===== src/rtl/pi_loop_filter.sv =====
// Early/late phase-detector loop filter that emits one-cycle advance/retard pulses.
// Random-walk or PI counter drive, saturating integral (frequency word), holdoff and lock.
module pi_loop_filter #(
    parameter int COUNT_W     = 12,
    parameter int THRESHOLD   = 64,
    parameter int INT_W       = 16,
    parameter int KP          = 4,
    parameter int KI          = 1,
    parameter int INT_SHIFT   = 4,
    parameter int HOLDOFF     = 8,
    parameter int LOCK_CYCLES = 1024
) (
    input  logic                    clk_i,
    input  logic                    reset_i,
    input  logic                    clear_i,
    input  logic                    mode_i,
    input  logic                    forwarding_i,
    input  logic                    slowing_i,
    output logic                    positiveShift_o,
    output logic                    negativeShift_o,
    output logic signed [INT_W-1:0] freq_word_o,
    output logic                    lock_o
);

    // Arithmetic runs two bits wider than either state register so the threshold
    // compare stays exact even when a large integral term pushes past the counter range.
    localparam int SW   = ((COUNT_W > INT_W) ? COUNT_W : INT_W) + 2;
    localparam int HO_W = (HOLDOFF > 0) ? $clog2(HOLDOFF + 1) : 1;
    localparam int LK_W = $clog2(LOCK_CYCLES + 1);

    localparam logic signed [SW-1:0] ONE_S    = SW'(1);
    localparam logic signed [SW-1:0] KP_S     = SW'(KP);
    localparam logic signed [SW-1:0] KI_S     = SW'(KI);
    localparam logic signed [SW-1:0] TH_S     = SW'(THRESHOLD);
    localparam logic signed [SW-1:0] NEG_TH_S = -TH_S;
    localparam logic signed [SW-1:0] INT_MAX  = SW'((64'sd1 <<< (INT_W - 1)) - 64'sd1);
    localparam logic signed [SW-1:0] INT_MIN  = -INT_MAX;
    localparam logic [HO_W-1:0]      HO_INIT  = HO_W'(HOLDOFF);
    localparam logic [LK_W-1:0]      LK_MAX   = LK_W'(LOCK_CYCLES);

    typedef enum logic [1:0] {
        DIR_NONE,
        DIR_UP,
        DIR_DOWN
    } dir_e;

    logic signed [COUNT_W-1:0] cnt_q, cnt_d;
    logic signed [INT_W-1:0]   int_q, int_d;
    logic [HO_W-1:0]           ho_q, ho_d;
    logic [LK_W-1:0]           lock_cnt_q, lock_cnt_d;
    logic                      pos_q, pos_d;
    logic                      neg_q, neg_d;

    dir_e                      dir;
    logic signed [SW-1:0]      int_ext;
    logic signed [SW-1:0]      int_term;
    logic signed [SW-1:0]      int_sum;
    logic signed [SW-1:0]      cnt_ext;
    logic signed [SW-1:0]      step;
    logic signed [SW-1:0]      cnt_next;

    always_comb begin
        dir = DIR_NONE;
        if (forwarding_i && !slowing_i) begin
            dir = DIR_UP;
        end else if (slowing_i && !forwarding_i) begin
            dir = DIR_DOWN;
        end
    end

    // The counter step always uses the integral value from before this edge's update.
    always_comb begin
        int_ext  = {{(SW-INT_W){int_q[INT_W-1]}}, int_q};
        cnt_ext  = {{(SW-COUNT_W){cnt_q[COUNT_W-1]}}, cnt_q};
        int_term = int_ext >>> INT_SHIFT;

        int_sum = int_ext;
        case (dir)
            DIR_UP:   int_sum = int_ext + KI_S;
            DIR_DOWN: int_sum = int_ext - KI_S;
            default:  ;
        endcase

        step = '0;
        if (mode_i) begin
            case (dir)
                DIR_UP:   step = int_term + KP_S;
                DIR_DOWN: step = int_term - KP_S;
                default:  step = int_term;
            endcase
        end else begin
            case (dir)
                DIR_UP:   step = ONE_S;
                DIR_DOWN: step = -ONE_S;
                default:  step = '0;
            endcase
        end
    end

    always_comb begin
        // NOTE: every output of this block gets a default first so no path can infer a latch.
        cnt_next   = cnt_ext + step;
        cnt_d      = cnt_q;
        ho_d       = ho_q;
        pos_d      = 1'b0;
        neg_d      = 1'b0;
        int_d      = '0;
        lock_cnt_d = lock_cnt_q;

        if (clear_i) begin
            cnt_d = '0;
            ho_d  = '0;
        end else if (ho_q != '0) begin
            // Clamping during holdoff leaves a saturated counter ready to fire once it ends.
            if (cnt_next > TH_S) begin
                cnt_d = TH_S[COUNT_W-1:0];
            end else if (cnt_next < NEG_TH_S) begin
                cnt_d = NEG_TH_S[COUNT_W-1:0];
            end else begin
                cnt_d = cnt_next[COUNT_W-1:0];
            end
            ho_d = ho_q - HO_W'(1);
        end else if (cnt_next >= TH_S) begin
            pos_d = 1'b1;
            cnt_d = '0;
            ho_d  = HO_INIT;
        end else if (cnt_next <= NEG_TH_S) begin
            neg_d = 1'b1;
            cnt_d = '0;
            ho_d  = HO_INIT;
        end else begin
            cnt_d = cnt_next[COUNT_W-1:0];
        end

        if (!clear_i && mode_i) begin
            if (int_sum > INT_MAX) begin
                int_d = INT_MAX[INT_W-1:0];
            end else if (int_sum < INT_MIN) begin
                int_d = INT_MIN[INT_W-1:0];
            end else begin
                int_d = int_sum[INT_W-1:0];
            end
        end

        if (clear_i || pos_d || neg_d) begin
            lock_cnt_d = '0;
        end else if (lock_cnt_q != LK_MAX) begin
            lock_cnt_d = lock_cnt_q + LK_W'(1);
        end
    end

    always_ff @(posedge clk_i or posedge reset_i) begin
        if (reset_i) begin
            cnt_q      <= '0;
            int_q      <= '0;
            ho_q       <= '0;
            lock_cnt_q <= '0;
            pos_q      <= 1'b0;
            neg_q      <= 1'b0;
        end else begin
            // NOTE: non-blocking assignments so every flop samples pre-edge values.
            cnt_q      <= cnt_d;
            int_q      <= int_d;
            ho_q       <= ho_d;
            lock_cnt_q <= lock_cnt_d;
            pos_q      <= pos_d;
            neg_q      <= neg_d;
        end
    end

    assign positiveShift_o = pos_q;
    assign negativeShift_o = neg_q;
    assign freq_word_o     = int_q;
    assign lock_o          = (lock_cnt_q == LK_MAX);

endmodule


===== config.mk =====
export PLATFORM = asap7
export DESIGN_NAME = pi_loop_filter
export DESIGN_NICKNAME = d
export VERILOG_FILES = /design/src/rtl/pi_loop_filter.sv
export SDC_FILE = /design/constraint.sdc
export NUM_CORES = 1
export LEC_CHECK = 0
export BUFFER_PORTS_ARGS = -buffer_cell BUFx2_ASAP7_75t_R
export CORE_MARGIN = 1
export CORE_UTILIZATION = 45
export CORNER = TC
export CTS_BUF_LIST = BUFx16f_ASAP7_75t_R
export DETAILED_ROUTE_END_ITERATION = 16
export GPL_TIMING_DRIVEN = 0
export PLACE_DENSITY = 0.65
export RECOVER_POWER = 100
export SYNTH_ARGS = -nofsm -noshare
export SYNTH_HDL_FRONTEND = slang
export SYNTH_SLANG_ARGS = --single-unit

===== constraint.sdc =====
# times in ps, capacitances in fF
create_clock -name clk_i -period 800 [get_ports clk_i]
set_input_delay 40 -clock clk_i [delete_from_list [all_inputs] [get_ports clk_i]]
set_output_delay 40 -clock clk_i [all_outputs]
set_load 2 [all_outputs]

# Yosys cells after proc, flatten, opt, wreduce, memory -nomap -nowiden
# Cells that the tools add are included.
[word_totals] ff_bits=45 inputBits=6 output_inout_bits=19 wordCells=62
[classes] add_sub_neg=7 order_cmp=6 n_eq_ne=4 mux=28 reduce_logical=11
[ops] op="18-bit case mux with 2 select lines" n=3
[ops] op="12-bit 2-to-1 mux" n=6
[ops] op="16-bit 2-to-1 mux" n=3
[ops] op="11-bit 2-to-1 mux" n=2
[ops] op="12-bit by 18-bit adder with 18-bit output" n=1
[ops] op="18-bit by 8-bit >= comparator with 1-bit output (second input constant)" n=1
[ops] op="18-bit by 16-bit greater-than comparator with 1-bit output (second input constant)" n=1
[ops] op="18-bit by 8-bit greater-than comparator with 1-bit output (second input constant)" n=1
[ops] op="18-bit by 7-bit <= comparator with 1-bit output (second input constant)" n=1
[ops] op="18-bit by 16-bit less-than comparator with 1-bit output (second input constant)" n=1
[ops] op="18-bit by 7-bit less-than comparator with 1-bit output (second input constant)" n=1
[ops] op="18-bit 2-to-1 mux" n=1
[ops] op="16-bit by 2-bit adder with 17-bit output (second input constant)" n=1
[ops] op="16-bit by 2-bit subtractor with 17-bit output (second input constant)" n=1
[ops] op="4-bit 2-to-1 mux" n=4
[ops] op="12-bit by 4-bit adder with 13-bit output (second input constant)" n=1
[ops] op="12-bit by 4-bit subtractor with 13-bit output (second input constant)" n=1
[ops] op="11-bit by 1-bit adder with 11-bit output (second input constant)" n=1
[ops] op="11-bit equality test (second input constant)" n=1
[ops] op="11-bit != test (second input constant)" n=1
[ops] op="4-bit nonzero test" n=2
[ops] op="1-bit 2-to-1 mux" n=7
[ops] op="2-bit 2-to-1 mux" n=2
[ops] op="4-bit by 1-bit subtractor with 4-bit output (second input constant)" n=1
[ops] op="other kinds (6)" n=11

# Logic depth before layout (Yosys ltp)
# Gate-level depths: netlist of the first run.
[logic_depth] ltp_word=15 depth_mapped=25 mapped_depth_nobuf=21

# Worst setup path after synthesis of the first run
# No wires, ideal clock.
[synth_path] path_type="input port to flip-flop" startpoint="input forwarding_i" endpoint="register cnt_q[3]" setup_ps=22.0 arrival_time_ps=740.0 t_required_ps=778.0 path_slack_ps=37.9 stages=23 path_buffers=3 cell_sequence="BUFx12f -> INVx8 -> NAND2x2 -> INVx2 -> BUFx2 -> FAx1 -> OA22x2 -> OA21x2 -> FAx1 -> INVx1 -> AO31x2 -> AO32x1 -> AO221x2 -> AND2x2 -> OA211x2 -> OAI21x1 -> AO21x1 -> FAx1 -> OA211x2 -> AND4x2 -> AO31x2 -> BUFx6f -> AND4x2"
[synth_between] elab_chain_cells=13 elab_cells_between_ends=21
[synth_lines] element="start, declared" line="17" source="input logic forwarding_i,"
[synth_lines] element="1-bit logical NOT" line="66" source="end else if (slowing_i && !forwarding_i) begin"
[synth_lines] element="1-bit logical AND" line="66"
[synth_lines] element="2-bit 2-to-1 mux" line="66"
[synth_lines] element="2-bit 2-to-1 mux *" line="64" source="if (forwarding_i && !slowing_i) begin"
[synth_lines] element="2-bit equality test / 2-bit by 1-bit equality test with 1-bit output (equally long branches)" line="86, 92"
[synth_lines] element="18-bit case mux with 2 select lines (on tied branches)" line="92, 86"
[synth_lines] element="18-bit 2-to-1 mux *" line="85" source="if (mode_i) begin"
[synth_lines] element="12-bit by 18-bit adder with 18-bit output *" line="102" source="cnt_next = cnt_ext + step;"
[synth_lines] element="18-bit by 7-bit <= comparator with 1-bit output / 18-bit by 7-bit less-than comparator with 1-bit output (equally long branches)" line="127, 117"
[synth_lines] element="12-bit 2-to-1 mux (on tied branches)" line="127, 117"
[synth_lines] element="12-bit 2-to-1 mux (on tied branches)" line="123, 115"
[synth_lines] element="12-bit 2-to-1 mux *" line="113" source="end else if (ho_q != '0) begin"
[synth_lines] element="12-bit 2-to-1 mux *" line="110" source="if (clear_i) begin"
[synth_lines] element="net cnt_d[3]" line="47" source="logic signed [COUNT_W-1:0] cnt_q, cnt_d;"
[synth_lines] element="end signal, assigned" line="162" source="cnt_q <= cnt_d;"
[synth_lines] element="end, declared" line="47"
# The timed path passes the listed nets; every way through them passes the cells marked *.
# A chain may end at the register's enable or synchronous reset.

# Final worst setup path of the first run
[layout_path] startpoint="input slowing_i" endpoint="register int_q[11] (netlist: freq_word_o[11])"
[layout_between] elab_chain_cells=9 elab_cells_between_ends=13
[layout_lines] element="start, declared" line="18" source="input logic slowing_i,"
[layout_lines] element="1-bit logical AND / 1-bit logical NOT (equally long branches)" line="66, 64"
[layout_lines] element="2-bit 2-to-1 mux / 1-bit logical AND (equally long branches)" line="66, 64"
[layout_lines] element="2-bit 2-to-1 mux *" line="64"
[layout_lines] element="2-bit equality test / 2-bit by 1-bit equality test with 1-bit output (equally long branches)" line="78" source="case (dir)"
[layout_lines] element="18-bit case mux with 2 select lines *" line="78"
[layout_lines] element="18-bit by 16-bit less-than comparator with 1-bit output" line="138" source="end else if (int_sum < INT_MIN) begin"
[layout_lines] element="16-bit 2-to-1 mux" line="138"
[layout_lines] element="16-bit 2-to-1 mux *" line="136" source="if (int_sum > INT_MAX) begin"
[layout_lines] element="16-bit 2-to-1 mux *" line="135" source="if (!clear_i && mode_i) begin"
[layout_lines] element="net int_d[11]" line="48" source="logic signed [INT_W-1:0] int_q, int_d;"
[layout_lines] element="end signal, assigned" line="163" source="int_q <= int_d;"
[layout_lines] element="end, declared" line="48"
# Marks and branches as above.

==> out/qor.csv, run 1 <==
stage,metric,value,unit
cts,cts_htree_levels,2,
timing,final.setup.tns,0,ps
flow_run,max_capacitance_violation_count,0,
synthesis,synth_ff_type,DFFASRHQNx1_ASAP7_75t_R,
power,ir_worst_vdd,1.23,mV
cts,clk_pin_slew,11,ps
placement,port_buffers,23,
timing,setup_violations,0,
power,leakagePower,0.0567,uW
timing,finalWorstPathRequiredPeriod,777,ps
route,drt-total-wl,1510,um
outcome,status,"complete, no violations",
cts,worstSkewPairLatency,42,ps
min_path,timing.hold.worst.class,in2reg,
route,drt-initial-drc-count,110,
synthesis,synthCells,514,
timing,worstMarginPinSlew,174,ps
die,core,144,sq um
cts,clock-sinks,41,
critical_path,required,820,ps
critical_path,timing.critical_path.from_type,primary input,
route,avgViaCountPerCell,7.84,
die,die-width,14.2,um
critical_path,critical_path.reg2reg.endpoint,cnt_q[0]$_DFF_PP0_,
route,first_pass_drt_iterations,4,
cts,ctsRootBufferMaster,BUFx16f_ASAP7_75t_R,
synthesis,async_flop_share,100,%
placement,placed_cells_incl_taps,666,
route,drt-wirelength-per-cell,2.23,um
synthesis,yosysTopAreaCellShare,23.3,%
synthesis,synth_area,66.7,sq um
critical_path,r2r_setup_slack,31,ps
global_route,grt_use_total,9.28,%
critical_path,timing.critical_path.fanout_max,13,
critical_path,timing.critical_path.arrival,796,ps
die,floorplan.die.height,14.2,um
synthesis,synth.lib_cells_used.distinct,50,
global_route,grt_pass1_wl,2370,um
placement,place.detailed.hpwl,1160,um
timing,timing.fmax,1.29,GHz
timing,fin_skew,2.79,ps
cts,cts_inserted_buffers,5,
cells_and_area,nNetsFinal,606,
timing,maxSlewViolCount,0,
synthesis,yosys-top-cells-area,"DFFASRHQNx1_ASAP7_75t_R 23%, XNOR2x2_ASAP7_75t_R 5.0%, AOI21x1_ASAP7_75t_R 4.9%, AND3x1_ASAP7_75t_R 4.7%, AO21x1_ASAP7_75t_R 4.2%",
cells_and_area,post_route_cells_drive_above_1_share,33.8,%
critical_path,setup.worst_path.end_class,register,
global_route,grt_pass1_vias,4682,
cts,clock_tree.buffer_depth,2,
die,die_ar,201,sq um
die,rows,44,
die,io_pins,25,
min_path,timing.hold.worst_path_depth,2,
route,remaining_design_rule_violation_count,0,
synthesis,synth_area_leader_cell,DFFASRHQNx1_ASAP7_75t_R,
global_route,globalRoute.totalOverflow,0,
route,postRouteAntennaNets,0,
route,detailroute.via_count,5299,
placement,gpl.final_weighted_congestion,0.565,
cells_and_area,n_antenna_cell,0,
power,powerDensity,3940,nW/um^2
timing,slew-limit-headroom,45.5,%
timing,layout_worst_path_cycle_share,97.1,%
synthesis,synth_seq_cells,41,
cells_and_area,areaGrowthSynthToFinish,11.9,%
critical_path,criticalPathCategory,in2reg,
critical_path,ff2ff_path_depth,20,
critical_path,worst_setup_path_endpoint,freq_word_o[11]$_DFF_PP0_,
synthesis,syn-mean-instance-area,0.130,sq um
timing,hold_ws,16.8,ps
cells_and_area,finalNonFillerCells,676,
global_route,grt_start_max_net_pins,23,
critical_path,worst_setup_path_startpoint,slowing_i,
synthesis,yosysWarningCount,1,
critical_path,critical_path.reg2reg.startpoint,freq_word_o[7]$_DFF_PP0_,
synthesis,synth-seq-area-share,23.3,%
die,floorplan.initialDensity,46.2,%
timing,hold_viol_final,0,
cts,clock_tree_from_tritoncts,done,
timing,grt_setup_unrepaired,no,
==> state kept, by name, indices dropped and copies added, names as in the netlist <==
register / flops
negativeShift_o: 1
lock_cnt_q: 11
cnt_q: 8
freq_word_o: 16
positiveShift_o: 1
ho_q: 4
==> metal layers <==
layer / vias to the layer above / track usage (%) / wire, um
M7: - / 0 / 0
M6: 0 / 0 / 0
M1: 1953 / - / -
M2: 3028 / 22.1 / 590
M4: 26 / 2.72 / 143
M3: 292 / 18.7 / 748
M5: 0 / 1.32 / 26
==> layout by cell type, fill, tap and decap left out, types with 24 or more instances in the layout <==
cell,netlist,layout
AO21x1_ASAP7_75t_R,32,32
BUFx2_ASAP7_75t_R,19,47
NAND2x1_ASAP7_75t_R,24,24
DFFASRHQNx1_ASAP7_75t_R,41,41
AOI21x1_ASAP7_75t_R,28,28
AND4x1_ASAP7_75t_R,25,25
TIEHIx1_ASAP7_75t_R,1,41
INVx1_ASAP7_75t_R,38,40
AND3x1_ASAP7_75t_R,36,36
AND2x2_ASAP7_75t_R,24,24
==> Yosys cell counts (2+ instances only) <==
cell type	count
AOI21x1_ASAP7_75t_R	28
AOI22x1_ASAP7_75t_R	3
INVx1_ASAP7_75t_R	38
MAJx2_ASAP7_75t_R	2
OAI21x1_ASAP7_75t_R	16
AO21x1_ASAP7_75t_R	32
FAx1_ASAP7_75t_R	13
AOI211x1_ASAP7_75t_R	7
AND3x1_ASAP7_75t_R	36
OR2x2_ASAP7_75t_R	8
AND2x2_ASAP7_75t_R	24
BUFx3_ASAP7_75t_R	12
NAND2x1_ASAP7_75t_R	24
XNOR2x1_ASAP7_75t_R	2
AOI221x1_ASAP7_75t_R	2
OA31x2_ASAP7_75t_R	4
AO211x2_ASAP7_75t_R	4
BUFx6f_ASAP7_75t_R	4
OA22x2_ASAP7_75t_R	2
AO221x1_ASAP7_75t_R	4
AO31x2_ASAP7_75t_R	5
AND4x2_ASAP7_75t_R	8
AO32x1_ASAP7_75t_R	7
INVx2_ASAP7_75t_R	6
OR3x1_ASAP7_75t_R	21
BUFx4f_ASAP7_75t_R	3
DFFASRHQNx1_ASAP7_75t_R	41
AND4x1_ASAP7_75t_R	25
NAND3x1_ASAP7_75t_R	3
NOR2x1_ASAP7_75t_R	10
XNOR2x2_ASAP7_75t_R	21
AND5x1_ASAP7_75t_R	6
BUFx12f_ASAP7_75t_R	2
BUFx2_ASAP7_75t_R	19
OA211x2_ASAP7_75t_R	12
OR5x1_ASAP7_75t_R	8
OR4x1_ASAP7_75t_R	14
XOR2x2_ASAP7_75t_R	7
OA21x2_ASAP7_75t_R	18
NOR3x1_ASAP7_75t_R	3
==> critical path: stages <==
cell and delay [ps]:
BUFx2_ASAP7_75t_R 19, BUFx6f_ASAP7_75t_R 24, NAND2x2_ASAP7_75t_R 26, BUFx4f_ASAP7_75t_R 41, MAJx2_ASAP7_75t_R 33, FAx1_ASAP7_75t_R 17
INVx1_ASAP7_75t_R 18, FAx1_ASAP7_75t_R 32, OA21x2_ASAP7_75t_R 35, AO21x1_ASAP7_75t_R 27, FAx1_ASAP7_75t_R 35, INVx1_ASAP7_75t_R 25
FAx1_ASAP7_75t_R 47, INVx1_ASAP7_75t_R 21, AO32x1_ASAP7_75t_R 34, AO32x1_ASAP7_75t_R 42, AND4x1_ASAP7_75t_R 27, AOI21x1_ASAP7_75t_R 14
XNOR2x2_ASAP7_75t_R 40, AND5x1_ASAP7_75t_R 26, OA211x2_ASAP7_75t_R 35, OR4x1_ASAP7_75t_R 38, BUFx2_ASAP7_75t_R 30, BUFx3_ASAP7_75t_R 37
AOI21x1_ASAP7_75t_R 19
==> worst min path at each step <==
stage	from	endpoint	slack, ps
finish	clear_i	cnt_q[11]$_DFF_PP0_	17
CTS	clear_i	cnt_q[11]$_DFF_PP0_	16
global placement	clear_i	cnt_q[6]$_DFF_PP0_	62
floorplan	clear_i	cnt_q[11]$_DFF_PP0_	35
detailed placement	clear_i	cnt_q[6]$_DFF_PP0_	61
global route	clear_i	cnt_q[11]$_DFF_PP0_	16
==> power by group <==
part           switching (uW)  internal, uW  total, uW  leakage, uW
clock                    25.8          44.3       70.1      0.00276
combinational            87.8          72.2        160       0.0479
sequential               10.3          53.7       64.0      0.00602
==> logic make-up (layout without fill, tap and decap cells) <==
family                     count (synthesis)  in the layout  share of synthesized area (%)
AOI/OAI and AO/OA                        150            150                           28.1
and+or+nand+nor                          191            191                           27.6
adders and majority gates                 15             15                           4.37
xor gates and xnor gates                  31             31                           7.52
DFF                                       41             41                           23.3
buffers and inverters                     85            119                           9.07
other                                      1             41                         0.0656
==> what timing repair did <==
action                                  4_1_cts  5_1_grt
setup buffers                                 0        2
hold buffers                                  0        0
endpoints found under the setup margin        0       26
resized for setup                             0        2
==> layout make-up <==
type	count	area, sq um
Buffer	40	3.81
Clock buffer	5	1.60
Clock inverter	3	0.204
Fill cell	787	69.7
Inverter	45	2.13
Multi-Input combinational cell	387	45.1
Sequential cell	41	15.5
Tap cell	88	2.57
Tie cell	41	1.79
Timing Repair Buffer	26	1.92
==> through the flow <==
stage / instance area (sq um) / total power [uW] / setup WS, ps / util (%)
6_report: 74.6 / 294 / 23.3 / 51.7
3_3_place_gp: 72.7 / 223 / -41.4 / 50.4
4_1_cts: 74.8 / 295 / 1.24 / 51.8
2_1_floorplan: 68.5 / 204 / 37.9 / -
5_1_grt: 74.6 / 305 / 0.879 / 51.7
3_5_place_dp: 73.0 / 224 / -42.7 / 50.6
(Power assumes the default switching activity.)
==> inputs of run 2 (changes only) <==
- CORE_MARGIN: 1 -> 1.2
- clock period: 800 -> 790 ps (I/O delays scaled with it)
==> out/qor.csv, run 2 (synthesized netlist as in run 1, its figures left out) <==
stage,metric,value,unit,change
timing,timing.fmax,1.31,GHz,
timing,hold_viol_final,0,,unchanged
die,die_ar,212,sq um,+5.7%
timing,worstMarginPinSlew,148,ps,-26.1 ps
timing,setup_violations,0,,unchanged
timing,maxSlewViolCount,0,,unchanged
cts,cts_inserted_buffers,5,,unchanged
power,ir_worst_vdd,1.83,mV,+49%
die,rows,44,,unchanged
route,drt-wirelength-per-cell,2.25,um,+0.70%
cells_and_area,final.fill_count,791,,+0.51%
placement,placedInstanceArea,73.0,sq um,about the same
outcome,status,"complete, no violations",,
timing,grt_setup_unrepaired,no,,
placement,place.detailed.hpwl,1170,um,+1.4%
timing,fin_skew,3.02,ps,+0.230 ps
cells_and_area,mostFrequentLayoutCell,BUFx2_ASAP7_75t_R,,
critical_path,timing.critical_path.arrival,785,ps,-11 ps
power,total_power_after_layout,300,uW,+2.0%
global_route,globalRoute.totalOverflow,0,,unchanged
route,postRouteAntennaNets,0,,unchanged
critical_path,criticalPathCategory,in2reg,,
min_path,timing.hold.worst.class,in2reg,,
power,powerDensity,4010,nW/um^2,+1.7%
die,core,144,sq um,-0.44%
placement,port_buffers,23,,unchanged
timing,final.setup.tns,0,ps,unchanged
route,first_pass_drt_iterations,4,,unchanged
critical_path,timing.critical_path.fanout_max,13,,unchanged
die,io_pins,25,,unchanged
cts,clock-sinks,41,,unchanged
global_route,grt_pass1_wl,2450,um,+3.8%
cells_and_area,final_cell_area,74.9,sq um,+0.33%
route,avgViaCountPerCell,7.83,,-0.16%
cts,clk_pin_slew,12,ps,about the same
critical_path,critPathSlowestCell,FAx1_ASAP7_75t_R,,
critical_path,cpLargestDelayFamily,compound AO/OA/AOI/OAI gates,,
route,remaining_design_rule_violation_count,0,,unchanged
critical_path,required,811,ps,-9 ps
critical_path,cp_cell_sequence,BUFx2 -> BUFx6f -> NAND2x2 -> INVx2 -> BUFx6f -> FAx1 -> OA22x2 -> OA21x2 -> FAx1 -> INVx1 -> AO31x2 -> AO32x1 -> AO221x2 -> AND2x2 -> OA211x2 -> OAI21x1 -> AO21x1 -> FAx1 -> OA211x2 -> AND4x2 -> AO31x2 -> BUFx6f -> AND4x2,,
global_route,grt_pass1_vias,4814,,+2.8%
cells_and_area,n_antenna_cell,0,,unchanged
global_route,grt_use_total,8.84,%,-0.44 points
cts,ctsRootBufferMaster,BUFx16f_ASAP7_75t_R,,
route,detailroute.via_count,5306,,+0.13%
critical_path,worstPathBufferInverterCount,6,,-2
critical_path,timing.critical_path.from_type,primary input,,
cts,clock_tree_from_tritoncts,done,,
critical_path,setup.worst_path.end_class,register,,
timing,layout_worst_path_cycle_share,96.8,%,
die,floorplan.die.height,14.6,um,+2.8%
die,die-width,14.6,um,+2.8%
global_route,grt_start_max_net_pins,26,,+13%
cells_and_area,largest_reg_flops,16,,unchanged
timing,finalWorstPathRequiredPeriod,765,ps,
power,leakagePower,0.0572,uW,+0.80%
cts,clock_tree.buffer_depth,2,,unchanged
die,floorplan.initialDensity,46.4,%,+0.21 points
route,drt-total-wl,1520,um,+0.99%
cells_and_area,areaGrowthSynthToFinish,12.3,%,
cells_and_area,post-route-util,52.1,%,+0.40 points
cells_and_area,nNetsFinal,608,,+0.33%
route,drt-initial-drc-count,103,,-6.4%
cts,cts-hold-fix-buffers,0,,unchanged
cts,cts_htree_levels,2,,unchanged
flow_run,max_capacitance_violation_count,0,,unchanged
critical_path,critPathMaxStageDelay,58,ps,+11 ps
timing,slew-limit-headroom,53.7,%,+8.2 points
cells_and_area,top_library_cells_by_usage_in_the_layout_fill_and_taps_aside,"47 x BUFx2_ASAP7_75t_R, 41 x INVx1_ASAP7_75t_R, 41 x DFFASRHQNx1_ASAP7_75t_R, 41 x TIEHIx1_ASAP7_75t_R, 36 x AND3x1_ASAP7_75t_R",,
cts,worstSkewPairLatency,42,ps,about the same
cells_and_area,post_route_cells_drive_above_1_share,33.9,%,+0.055 points
placement,gpl.final_weighted_congestion,0.577,,+2.1%
## run 2: path summary, 6_finish.rpt
kind | from | to | slack [ps] | cells past startpoint
max | slowing_i | cnt_q[1]$_DFF_PP0_ | 25 | 23
min | clear_i | cnt_q[6]$_DFF_PP0_ | 16 | 2
max reg2reg | freq_word_o[7]$_DFF_PP0_ | cnt_q[1]$_DFF_PP0_ | 30 | 20
min reg2reg | ho_q[0]$_DFFE_PP0P_ | ho_q[0]$_DFFE_PP0P_ | 82 | 1
max in group asynchronous | reset_i | cnt_q[11]$_DFF_PP0_ | 640 | 3
min in group asynchronous | reset_i | lock_cnt_q[1]$_DFFE_PP0P_ | 32 | 2
## run 2: layer usage
metal / wire length, um / global-route usage (%) / vias to the layer above
M1: - / - / 1958
M2: 594 / 21.2 / 2977
M3: 766 / 18.2 / 328
M4: 130 / 1.86 / 43
M5: 32 / 1.48 / 0
M6: 0 / 0 / 0
M7: 0 / 0 / -
## run 2: timing repair
action / in CTS / in global routing
setup endpoints to repair: 17 / 20
gates cloned: 0 / 0
gates resized for setup: 1 / 3
setup buffers: 1 / 3
pin swaps: 2 / 4
## run 2: power by group
part	switching, uW	total [uW]	internal (uW)
clock	26.9	72.1	45.2
sequential	10.4	64.8	54.4
combinational	89.1	163	74.0
total	126	300	174
## run 2: through the flow
stage | worst slack (ps) | hold WS [ps] | cells
5_1_grt | 3.43 | 16.5 | 678
3_3_place_gp | -51.6 | 61.8 | 665
6_report | 25.3 | 16.4 | 678
3_5_place_dp | -57.4 | 60.9 | 666
4_1_cts | 9.22 | 15.4 | 675
2_1_floorplan | 28.4 | 34.1 | 554
## run 2: final cells by class
type / count / area (sq um) / share of cell area (%)
buffer: 40 / 3.86 / 5.16
multi-input combinational: 387 / 45.1 / 60.2
sequential: 41 / 15.5 / 20.8
inverter: 45 / 2.13 / 2.84
clock inverter: 3 / 0.219 / 0.292
timing repair buffer: 28 / 2.10 / 2.80
tap: 88 / 2.57 / 3.43
clock buffer: 5 / 1.60 / 2.14
tie: 41 / 1.79 / 2.39
==> inputs of run 3 (changes only) <==
- CELL_PAD_IN_SITES_DETAIL_PLACEMENT: default -> 0
- CELL_PAD_IN_SITES_GLOBAL_PLACEMENT: default -> 1
- CTS_BUF_LIST: BUFx16f_ASAP7_75t_R -> BUFx8_ASAP7_75t_R
- PLACE_DENSITY: 0.65 -> 0.77
- clock period: 790 -> 930 ps (I/O delays scaled with it)
==> out/qor.csv, run 3 (synthesized netlist as in run 1, its figures left out) <==
stage,metric,value,unit,change
route,drt-total-wl,1550,um,+1.6%
power,ir_worst_vdd,1.04,mV,-43%
global_route,grt_pass1_wl,2480,um,+1.1%
cts,clock_tree.buffer_depth,2,,unchanged
power,p_seq_share,23.5,%,+1.9 points
critical_path,criticalPathCategory,in2reg,,
route,remaining_design_rule_violation_count,0,,unchanged
timing,slew-limit-headroom,57.9,%,+4.3 points
global_route,grt_pass1_vias,4866,,+1.1%
route,first_pass_drt_iterations,4,,unchanged
die,core,144,sq um,unchanged
cts,cts_resized,0,,-1
global_route,grt_start_max_net_pins,27,,+3.8%
cells_and_area,top_library_cells_by_usage_in_the_layout_fill_and_taps_aside,"49 x BUFx2_ASAP7_75t_R, 42 x INVx1_ASAP7_75t_R, 41 x DFFASRHQNx1_ASAP7_75t_R, 41 x TIEHIx1_ASAP7_75t_R, 36 x AND3x1_ASAP7_75t_R",,
route,detailroute.via_count,5384,,+1.5%
power,internal_dissipation,127,uW,-27%
timing,final_critical_path_setup_slack,74.3,ps,+49.0 ps
die,rows,44,,unchanged
critical_path,timing.critical_path.fanout_max,13,,unchanged
critical_path,setup.worst_path.end_class,register,,
critical_path,critical_path.reg2reg.startpoint,freq_word_o[6]$_DFF_PP0_,,
placement,port_buffers,23,,unchanged
cells_and_area,nNetsFinal,604,,-0.66%
critical_path,required,961,ps,+150 ps
min_path,timing.hold.worst.class,in2reg,,
power,power_frac_clock,17.4,%,-6.6 points
timing,final.setup.tns,0,ps,unchanged
route,m3_routed_length,755,um,-1.4%
timing,maxSlewViolCount,0,,unchanged
power,powerDensity,3160,nW/um^2,-21%
cts,clock_tree_from_tritoncts,done,,
cts,worstSkewPairLatency,51,ps,+9 ps
cells_and_area,final.fill_count,804,,+1.6%
timing,timing.fmax,1.17,GHz,
route,drt-initial-drc-count,105,,+1.9%
timing,hold_ws,10.4,ps,-5.94 ps
die,die-width,14.6,um,unchanged
cts,clk_pin_slew,19,ps,+7 ps
critical_path,ff2ff_path_depth,20,,unchanged
cts,cts_inserted_buffers,5,,unchanged
critical_path,timing.critical_path.arrival,887,ps,+101 ps
placement,place.detailed.hpwl,1180,um,+0.92%
cells_and_area,n_antenna_cell,0,,unchanged
min_path,timing.hold.worst_path_depth,2,,unchanged
cells_and_area,multi_input_comb_area,45.0,sq um,-0.19%
power,leakagePower,0.0547,uW,-4.4%
route,avgViaCountPerCell,7.99,,+2.1%
critical_path,worst_setup_path_startpoint,slowing_i,,
cells_and_area,areaGrowthSynthToFinish,10.3,%,
die,floorplan.die.height,14.6,um,unchanged
placement,dpl_worst_slack,76.6,ps,+134 ps
route,route.m4.wl,155,um,+19%
flow_run,max_capacitance_violation_count,0,,unchanged
cts,clock-sinks,41,,unchanged
placement,placedInstanceArea,73.0,sq um,unchanged
global_route,globalRoute.totalOverflow,0,,unchanged
global_route,grt_use_total,8.94,%,+0.10 points
cts,ctsRootBufferMaster,BUFx8_ASAP7_75t_R,,
timing,setup_violations,0,,unchanged
die,io_pins,25,,unchanged
route,postRouteAntennaNets,0,,unchanged
power,power_share_of_the_combinational_group,59.1,%,+4.7 points
cells_and_area,largest_reg_flops,16,,unchanged
cts,cts_htree_levels,2,,unchanged
power,switching_share,45.1,%,+3.0 points
timing,fin_skew,3.84,ps,+0.825 ps
timing,hold_viol_final,0,,unchanged
timing,grt_setup_unrepaired,no,,
timing,layout_worst_path_cycle_share,92.0,%,
timing,worstMarginPinSlew,135,ps,-13.6 ps
cts,cts-hold-fix-buffers,0,,unchanged
placement,gpl.final_weighted_congestion,0.587,,+1.7%
route,drt-wirelength-per-cell,2.30,um,+2.2%
cells_and_area,post_route_cells_drive_above_1_share,32.8,%,-1.1 points
timing,finalWorstPathRequiredPeriod,856,ps,
critical_path,timing.critical_path.from_type,primary input,,
die,die_ar,212,sq um,unchanged
cells_and_area,final_cell_area,73.6,sq um,-1.7%
outcome,status,"complete, no violations",,
power,netSwitchingPower,105,uW,-17%
cells_and_area,mostFrequentLayoutCell,BUFx2_ASAP7_75t_R,,
cells_and_area,seq_area,15.5,sq um,unchanged
min_path,hold_path_startpoint,clear_i,,
die,floorplan.initialDensity,46.4,%,unchanged
route,routedLengthm2,616,um,+3.7%
cts,postCtsSetupRepairBufs,0,,-1
==> run 3: area by class of cell <==
type	instances	area share (%)
buffer	40	5.05
sequential	41	21.1
inverter	45	2.85
multi-input combinational	387	61.1
clock buffer	5	1.19
timing repair buffer	24	2.38
clock inverter	3	0.357
tap	88	3.49
tie	41	2.44
==> run 3: path summary, 6_finish.rpt <==
kind	to	slack, ps
setup / recovery	cnt_q[0]$_DFF_PP0_	74
hold / removal	cnt_q[11]$_DFF_PP0_	10
setup reg to reg	cnt_q[3]$_DFF_PP0_	134
hold reg to reg	ho_q[0]$_DFFE_PP0P_	81
max in group asynchronous	freq_word_o[15]$_DFF_PP0_	789
min in group asynchronous	freq_word_o[3]$_DFF_PP0_	24
==> run 3: worst max-delay path, stage by stage <==
cell,delay (ps)
BUFx2_ASAP7_75t_R,19
BUFx6f_ASAP7_75t_R,23
NAND2x1_ASAP7_75t_R,38
INVx1_ASAP7_75t_R,43
BUFx2_ASAP7_75t_R,60
FAx1_ASAP7_75t_R,66
OA22x2_ASAP7_75t_R,33
OA21x2_ASAP7_75t_R,28
FAx1_ASAP7_75t_R,37
INVx1_ASAP7_75t_R,17
AO31x2_ASAP7_75t_R,22
AO32x1_ASAP7_75t_R,31
AO221x1_ASAP7_75t_R,46
AND2x2_ASAP7_75t_R,30
OA211x2_ASAP7_75t_R,35
OAI21x1_ASAP7_75t_R,15
AO21x1_ASAP7_75t_R,27
FAx1_ASAP7_75t_R,66
OA211x2_ASAP7_75t_R,32
AND4x1_ASAP7_75t_R,53
AO31x2_ASAP7_75t_R,44
BUFx6f_ASAP7_75t_R,27
AND4x2_ASAP7_75t_R,35
==> run 3: power by group through the flow <==
stage | combinational, uW | sequential (uW) | clock (uW)
final | 137 | 54.5 | 40.4
after floorplan | 121 | 54.5 | 0
after global placement | 137 | 55.5 | 0
after global routing | 144 | 55.4 | 42.9
after detailed placement | 138 | 55.6 | 0
after CTS | 138 | 54.7 | 41.5
==> run 3: stage by stage <==
stage	instances	util (%)	total power, uW
2_1_floorplan	554	-	176
3_5_place_dp	666	50.8	193
5_1_grt	674	51.2	242
6_report	674	51.2	232
4_1_cts	674	51.6	235
3_3_place_gp	665	50.6	192
==> run 3: metal layers <==
metal	vias to the layer above	global-route usage, %	part of all wire (%)
M7	-	0	0
M6	0	0	0
M5	0	1.05	1.3
M4	39	2.07	10
M3	376	18.1	49
M2	3020	22.0	40
M1	1949	-	-
